<file path="src/rtl/half_adder_reg.sv">
// rtl/half_adder_reg.sv - registered lane-parallel half adder, one-cycle latency
// Optional carry-event counter enabled by HALF_ADDER_REG_CARRY_COUNT_EN.
module half_adder_reg #(
    parameter int WIDTH = 1,
    parameter int CNT_W = 16
) (
    input  logic             clk,
    input  logic             rst,
    input  logic             in_valid,
    input  logic [WIDTH-1:0] a,
    input  logic [WIDTH-1:0] b,
    output logic             out_valid,
    output logic [WIDTH-1:0] sum,
    output logic [WIDTH-1:0] carry,
    output logic             carry_any
`ifdef HALF_ADDER_REG_CARRY_COUNT_EN
    ,
    output logic [CNT_W-1:0] carry_count
`endif
);

    generate
        if ((WIDTH < 1) || (CNT_W < 1)) begin : g_bad_param
            $error("half_adder_reg: WIDTH and CNT_W must be at least 1");
        end
    endgenerate

    logic [WIDTH-1:0] w_sum;
    logic [WIDTH-1:0] w_carry;

    logic             r_out_valid;
    logic [WIDTH-1:0] r_sum;
    logic [WIDTH-1:0] r_carry;
    logic             r_carry_any;

    assign w_sum   = a ^ b;
    assign w_carry = a & b;

    // Results only load on accepted samples, so X on a/b with in_valid low is harmless.
    always_ff @(posedge clk or posedge rst) begin
        if (rst) begin
            r_out_valid <= 1'b0;
            r_sum       <= '0;
            r_carry     <= '0;
            r_carry_any <= 1'b0;
        end else begin
            r_out_valid <= in_valid;
            if (in_valid) begin
                r_sum       <= w_sum;
                r_carry     <= w_carry;
                r_carry_any <= |w_carry;
            end
        end
    end

    assign out_valid = r_out_valid;
    assign sum       = r_sum;
    assign carry     = r_carry;
    assign carry_any = r_carry_any;

`ifdef HALF_ADDER_REG_CARRY_COUNT_EN
    localparam int PC_W  = $clog2(WIDTH + 1);
    localparam int SUM_W = ((CNT_W > PC_W) ? CNT_W : PC_W) + 1;

    logic [PC_W-1:0]  w_popcnt;
    logic [SUM_W-1:0] w_cnt_sum;
    logic [CNT_W-1:0] w_cnt_next;
    logic [CNT_W-1:0] r_carry_count;

    always_comb begin
        w_popcnt = '0;
        for (int i = 0; i < WIDTH; i++) begin
            w_popcnt = w_popcnt + PC_W'(w_carry[i]);
        end
    end

    // Sum in a wider word so overflow is visible, then clamp at all-ones.
    always_comb begin
        w_cnt_sum  = SUM_W'(r_carry_count) + SUM_W'(w_popcnt);
        w_cnt_next = r_carry_count;
        if (w_cnt_sum > SUM_W'({CNT_W{1'b1}})) begin
            w_cnt_next = {CNT_W{1'b1}};
        end else begin
            w_cnt_next = w_cnt_sum[CNT_W-1:0];
        end
    end

    always_ff @(posedge clk or posedge rst) begin
        if (rst) begin
            r_carry_count <= '0;
        end else if (in_valid) begin
            r_carry_count <= w_cnt_next;
        end
    end

    assign carry_count = r_carry_count;
`endif

endmodule

</file>
<file path="config.mk">
export PLATFORM = asap7
export DESIGN_NAME = half_adder_reg
export DESIGN_NICKNAME = d
export VERILOG_FILES = /design/src/rtl/half_adder_reg.sv
export SDC_FILE = /design/constraint.sdc
export NUM_CORES = 1
export LEC_CHECK = 0
export CAP_MARGIN = 10
export CORE_AREA = 1 1 5.1 5.3
export CORNER = TC
export CTS_BUF_LIST = BUFx8_ASAP7_75t_R
export DETAILED_ROUTE_END_ITERATION = 8
export DIE_AREA = 0 0 6.1 6.3
export DONT_BUFFER_PORTS = 1
export PLACE_DENSITY = 0.3
export SKIP_LAST_GASP = 1
export SYNTH_ARGS = -nofsm -noshare
export SYNTH_HDL_FRONTEND = slang
export SYNTH_SLANG_ARGS = --single-unit
export TNS_END_PERCENT = 30
</file>
<file path="constraint.sdc">
# times in ps, capacitances in fF
create_clock -name clk -period 90 [get_ports clk]
set_input_delay 4.5 -clock clk [delete_from_list [all_inputs] [get_ports clk]]
set_output_delay 4.5 -clock clk [all_outputs]
set_load 2 [all_outputs]
</file>
Word-level counts from Yosys, hierarchy flattened
Index checks and enable logic that the tools add are counted.

storage, ports and cells
  input bits = 5
  output and inout port bits = 4
  logic and storage cells = 5
  bits in registers = 3

operators by class
  bitwise operators = 2

operator list
  operator           count
  1-bit bitwise AND  1
  1-bit XOR          1

Depth between registers and ports, before layout
Gate-level depths: netlist (run 1).

  word-level depth = 1
  gate-level depth with buffers = 3

Worst setup path after synthesis (run 1)
Ideal clock, no wire load.

  kind = register to register
  from = reg carry_any (netlist name)
  to = reg r_carry_any, in the netlist carry_any
  cell stages (with the launch flop) = 3
  setup slack = -23.9 ps
  clock period less this slack = 113.9 ps
  arrival time = 94.6 ps
  required time = 70.8 ps
  cell sequence = DFFASRHQNx1 INVx1 AO21x1

RTL lines
  what                    RTL line  text
  end signal: assignment  51        r_carry_any <= |w_carry;
  end: declaration        34        logic r_carry_any;

==> parameters.txt, run 1 <==
Parameter                              Value

Outcome
  Result of the run    finished with violations
  Violations in the final reports    negative setup slack

Timing
  Minimum clock period after layout    136 ps
  Achievable Freq    7360 MHz
  Final Hold Vio Count    0
  Unrepaired setup endpoints after global routing    true
  Layout Skew    0 ps
  Final setup fails    6
  Sum Neg Setup Slack    -232 ps
  Post-route fraction of the period consumed by the critical path    151%
  Number of max-slew violations in the final report    0
  Least-Margin Pin Slew    26.5 ps
  Worst slew margin    91.7%
  Slack of the critical path    -45.8 ps

Power
  Worst vdd rail ir drop    14.0 mV
  Internal power summed over all cells    0.167 mW
  Cell area power density    44400 nW/µm²
  Leak pwr    3.19 nW
  Sequential fraction of design power    17.8%
  Part of the total power dissipated in combinational logic    15.3%
  Net switching fraction of the power    18.8%
  Clock network fraction of design power    66.9%
  Net switching power    0.0387 mW

CTS
  Cell at the root of the clock tree    BUFx8
  TritonCTS Sinks    3
  Reg clk slew, reported paths    9 ps
  Maximum level of the CTS H-tree    1
  Cts bufs inserted    3
  TritonCTS clock tree    done
  Number of buffers on the longest clock path    2
  Clock latency on the worst-skew pair    40 ps

Routing
  Total wire length after detailed routing    44 µm
  Detail Route M3 WL    16 µm
  Overall via count from detail_route    176
  WL/cell    0.688 µm
  DRT antenna net count    0
  Vias per cell    2.75
  1st-iter DRT viols    0
  M2 Routed Length    16 µm
  Number of optimization iterations in the first detailed-route pass    1
  Number of DRC violations after detailed routing    0
  M4 WL post-DR    7 µm

Setup path
  Arrival time worst endpoint    131 ps
  Source of the critical timing path    carry_any$_DFFE_PP0P_
  Worst Setup Start Kind    flop
  Critical path class    reg2out
  Critical path data required time    86 ps
  Peak fanout along the critical path    2
  Critical path capture point type    output port
  Reg-to-reg critical path startpoint    sum$_DFFE_PP0P_

GRT
  Vias in the first global route    184
  Maximum number of pins on one net before global-route repair    6
  Global-route wire length before repair    76 µm
  Global route total overflow    0
  Tot GR Track Use    1.81%

Placed design
  Buffers on Ports    0
  Placer congestion estimate    0.475
  DP HPWL    33.2 µm

Floorplan
  Cell Rows    15
  Die Span Y    6.30 µm
  I/O pins    9
  Initial cell density of the core    12.3%
  Floorplan core area    16.4 µm²
  Chip width    6.10 µm
  DIE AREA    38.4 µm²

Layout
  Proportion of layout cells with a drive suffix above 1    58.8%
  NumNets Final    40
  Filler cell count    78
  Post-synthesis to final-layout area growth    130%
  Final design utilization    28.3%
  Diode count    0

Synth
  Library cells used by synthesis    9
  Leading post-synthesis cells by cell area    DFFASRHQNx1 (57%), INVx1 (11%), XNOR2x1 (8.7%)
  Cell taking the most area after synthesis    DFFASRHQNx1
  Area of the mapped netlist    2.01 µm²
  Register bit total from synthesis    3
  Post-synthesis area per instance    0.134 µm²
  Sequential cell area fraction in the yosys report    56.5%
  Total number of yosys warnings    1
  Cells after Synth    15
  Synth top area share    56.5%

Min path
  Class of the worst hold path    in2reg
  Hold Path Origin    a

Job
  # Max-Cap Violations    0
==> synthesized netlist by cell type, drive strengths merged <==
| master | instances |
|---|---|
| INV | 5 |
| DFFASRHQN | 3 |
| AND3 | 1 |
| AO21 | 1 |
| BUF | 1 |
| NAND2 | 1 |
| OA21 | 1 |
| TIEHI | 1 |
| XNOR2 | 1 |
==> path summary, 6_finish.rpt <==
kind / to / slack, ps / cells after the start
max: carry / -46 / 2
min: carry_any$_DFFE_PP0P_ / 2 / 3
max reg2reg: sum$_DFFE_PP0P_ / -34 / 3
min reg2reg: carry_any$_DFFE_PP0P_ / 87 / 3
max in group asynchronous: sum$_DFFE_PP0P_ / 61 / 5
min in group asynchronous: out_valid$_DFF_PP0_ / 14 / 5
==> per-layer routing <==
layer	vias up	global-route usage, %	part of all wire [%]
M1	73	-	-
M2	84	2.88	36
M3	12	2.60	36
M4	7	1.83	16
M5	0	1.96	6.8
M6	0	0	0
M7	-	0	0
==> cell usage in the layout, fill, tap and decap left out <==
| master | n |
|---|---|
| AND3x1 | 1 |
| AO21x1 | 1 |
| BUFx2 | 10 |
| BUFx3 | 3 |
| BUFx6f | 1 |
| BUFx8 | 3 |
| DFFASRHQNx1 | 3 |
| INVx1 | 4 |
| INVx2 | 2 |
| NAND2x1 | 1 |
| OA21x2 | 1 |
| TIEHIx1 | 3 |
| XNOR2x1 | 1 |
==> power groups by stage <==
stage	Combinational [mW]	Clock (mW)	Sequential, mW
after floorplan	0.0131	0	0.0369
after global placement	0.0170	0	0.0370
after detailed placement	0.0170	0	0.0370
after CTS	0.0318	0.139	0.0366
after global routing	0.0331	0.142	0.0368
final	0.0314	0.138	0.0366
==> state kept, by name, indices dropped and copies added, names as in the netlist <==
signal / count
out_valid: 1
carry_any: 1
sum: 1
==> repair_timing <==
| action | in CTS | in global routing |
|---|---|---|
| endpoints found under the hold margin | 6 | 0 |
| gates resized for setup | 2 | 0 |
| hold buffers | 10 | 0 |
| setup buffers | 2 | 0 |
| setup endpoints to repair | 6 | 6 |
==> cell type report <==
| class | instances | area (µm²) | area share [%] |
|---|---|---|---|
| sequential | 3 | 1.14 | 24.5 |
| timing repair buffer | 14 | 1.14 | 24.5 |
| tap | 30 | 0.875 | 18.9 |
| multi-input combinational | 5 | 0.539 | 11.6 |
| clock buffer | 3 | 0.525 | 11.3 |
| inverter | 5 | 0.248 | 5.35 |
| tie | 3 | 0.131 | 2.83 |
| clock inverter | 1 | 0.0437 | 0.943 |
==> per-stage QoR <==
stage	total power, mW	hold slack [ps]	cells	worst slack [ps]	area, µm²
floorplan	0.0500	-9.96	17	-20.7	2.13
global placement	0.0540	-8.95	48	-17.6	3.11
detailed placement	0.0541	-8.39	48	-18.2	3.11
CTS	0.207	2.35	64	-46.0	4.64
global route	0.212	3.78	64	-50.8	4.64
finish	0.206	2.28	64	-45.8	4.64
==> worst max-delay path, cell delays in order, from the launching register on <==
cell and delay (ps):
DFFASRHQNx1 58, INVx2 14, BUFx6f 19
==> cells by family (layout without fill, tap and decap cells) <==
group	count (synthesis)	count (layout)	share of synthesized area [%]
AOI/OAI and AO/OA	2	2	9.42
xor gates and xnor gates	1	1	8.70
buffers and inverters	6	23	14.5
DFF	3	3	56.5
other	1	3	2.17
and+or+nand+nor	2	2	8.70
(Power assumes the default switching activity.)
==> run 2: changes to the inputs <==
--- a/config.mk
+++ b/config.mk
@@ -6,13 +6,13 @@
 export NUM_CORES = 1
 export LEC_CHECK = 0
 export CAP_MARGIN = 10
-export CORE_AREA = 1 1 5.1 5.3
+export CORE_AREA = 1.5 1.5 5.6 5.8
 export CORNER = TC
 export CTS_BUF_LIST = BUFx8_ASAP7_75t_R
 export DETAILED_ROUTE_END_ITERATION = 8
-export DIE_AREA = 0 0 6.1 6.3
+export DIE_AREA = 0 0 7.1 7.3
 export DONT_BUFFER_PORTS = 1
-export PLACE_DENSITY = 0.3
+export PLACE_DENSITY = 0.38
 export SKIP_LAST_GASP = 1
 export SYNTH_ARGS = -nofsm -noshare
 export SYNTH_HDL_FRONTEND = slang
==> constraint.sdc (replaced) <==
# times in ps, capacitances in fF
create_clock -name clk -period 150 [get_ports clk]
set_input_delay 7.5 -clock clk [delete_from_list [all_inputs] [get_ports clk]]
set_output_delay 7.5 -clock clk [all_outputs]
set_load 2 [all_outputs]
==> run 2 against run 1 <==
Clock skew did not move. Hold slack worse by 3.0 ps. Total power down 42%. Sequential power shrank 41%. The run ends with negative hold slack unresolved. First-iteration DRC count up 6.
==> parameters.txt, run 2 (same netlist as run 1, synthesis figures left out) <==
Parameter                              Value

Floorplan
  Initial cell density of the core    12.3%
  I/O pins    9
  Die Span Y    7.30 µm
  Chip width    7.10 µm
  DIE AREA    51.8 µm²
  Cell Rows    15
  Floorplan core area    16.4 µm²

CTS
  Clock latency on the worst-skew pair    40 ps
  Setup fix buffers added after clock tree synthesis    0
  Reg clk slew, reported paths    9 ps
  TritonCTS clock tree    done
  Cell at the root of the clock tree    BUFx8
  Cts bufs inserted    3
  Maximum level of the CTS H-tree    1
  Post-CTS Resized    0
  CTS Hold Buffers Added    11
  Number of buffers on the longest clock path    2
  TritonCTS Sinks    3

Routing
  Number of optimization iterations in the first detailed-route pass    2
  WL/cell    0.645 µm
  DRT antenna net count    0
  Detail Route M3 WL    14 µm
  Number of DRC violations after detailed routing    0
  Vias per cell    2.68
  M2 Routed Length    15 µm
  M4 WL post-DR    7 µm
  Total wire length after detailed routing    40 µm
  Overall via count from detail_route    166
  1st-iter DRT viols    6

Timing
  Number of max-slew violations in the final report    0
  Final setup fails    0
  Least-Margin Pin Slew    31.2 ps
  Tightest hold margin    -0.726 ps
  Slack of the critical path    10.0 ps
  Minimum clock period after layout    140 ps
  Sum Neg Setup Slack    0 ps
  Worst slew margin    90.2%
  Layout Skew    0 ps
  Achievable Freq    7140 MHz
  Final Hold Vio Count    3
  Post-route fraction of the period consumed by the critical path    93.3%
  Unrepaired setup endpoints after global routing    false

Setup path
  Peak fanout along the critical path    2
  Worst Setup Start Kind    flop
  Kind of cell with the highest combined delay on the critical path    flip-flops
  Worst stage delay on the critical path    53 ps
  Number of buffer and inverter stages on the critical path    2
  Critical path data required time    143 ps
  Worst path slowest cell    DFFASRHQNx1
  Critical path capture point type    output port
  Critical path class    reg2out
  Crit-path cells    INVx1 -> BUFx3
  R2R setup slack    16 ps
  End of the worst register-to-register path    sum$_DFFE_PP0P_
  Reg2Reg Depth    3
  Arrival time worst endpoint    132 ps
  Reg-to-reg critical path startpoint    sum$_DFFE_PP0P_

Power
  Leak pwr    2.74 nW
  Worst vdd rail ir drop    5.06 mV
  Cell area power density    27300 nW/µm²

GRT
  Global-route wire length before repair    72 µm
  Vias in the first global route    189
  Global route total overflow    0
  Maximum number of pins on one net before global-route repair    6
  Tot GR Track Use    1.23%

Layout
  NumNets Final    38
  Diode count    0
  Final design utilization    26.6%
  Filler cell count    83
  Proportion of layout cells with a drive suffix above 1    50.0%
  Most frequent cells in the layout    BUFx2 (11), INVx1 (6), DFFASRHQNx1 (3), TIEHIx1 (3), BUFx8 (3)
  Post-synthesis to final-layout area growth    117%
  Most common library cell in the layout ignoring fill and taps    BUFx2

Placed design
  Placer congestion estimate    0.457
  Pre-CTS setup slack    30.5 ps
  Buffers on Ports    0
  DP HPWL    36 µm

Job
  # Max-Cap Violations    0

Outcome
  Violations in the final reports    negative hold slack
  Result of the run    finished with violations

Min path
  Class of the worst hold path    in2async
==> run 2: area by class of cell <==
class	instances	area, µm²	area share, %
clock buffers	3	0.525	12.0
clock inverters	1	0.0437	1.00
inverters	5	0.219	5.02
multi-input cells	5	0.539	12.4
flip-flops and latches	3	1.14	26.1
well taps	30	0.875	20.1
tie cells	3	0.131	3.01
repair buffers	12	0.889	20.4
==> run 2: worst max path at each step <==
stage / from / endpoint / slack [ps] / cells past startpoint
6_report: carry_any$_DFFE_PP0P_ / carry / 10 / 2
5_1_grt: carry_any$_DFFE_PP0P_ / carry / 6 / 2
4_1_cts: carry_any$_DFFE_PP0P_ / carry / 9 / 2
3_5_place_dp: sum$_DFFE_PP0P_ / sum$_DFFE_PP0P_ / 30 / 2
3_3_place_gp: sum$_DFFE_PP0P_ / sum$_DFFE_PP0P_ / 31 / 2
2_1_floorplan: carry_any$_DFFE_PP0P_ / carry_any$_DFFE_PP0P_ / 36 / 2
==> run 2: per-layer routing <==
layer	global-route usage, %	part of all wire [%]
M5	1.27	7.5
M7	0	0
M6	0	0
M3	1.70	35
M4	1.05	18
M2	2.25	38
==> run 2: power breakdown <==
part	internal, mW	leakage [nW]	switching [mW]
Combinational	0.00815	1.47	0.00711
Clock	0.0683	0.742	0.0138
Sequential	0.0210	0.526	0.000543
==> run 2: stage by stage <==
stage,instance area [µm²],instances,hold slack [ps],power [mW]
global placement,2.99,47,-6.26,0.0306
CTS,4.36,62,0.106,0.120
floorplan,2.10,17,-6.96,0.0295
finish,4.36,62,-0.726,0.119
detailed placement,2.99,47,-5.70,0.0307
global route,4.36,62,0.703,0.122
==> run 2: worst register-to-register path: stages, from the launching register on <==
cell and delay (ps):
DFFASRHQNx1 53, INVx1 22, OA21x2 26, BUFx2 17
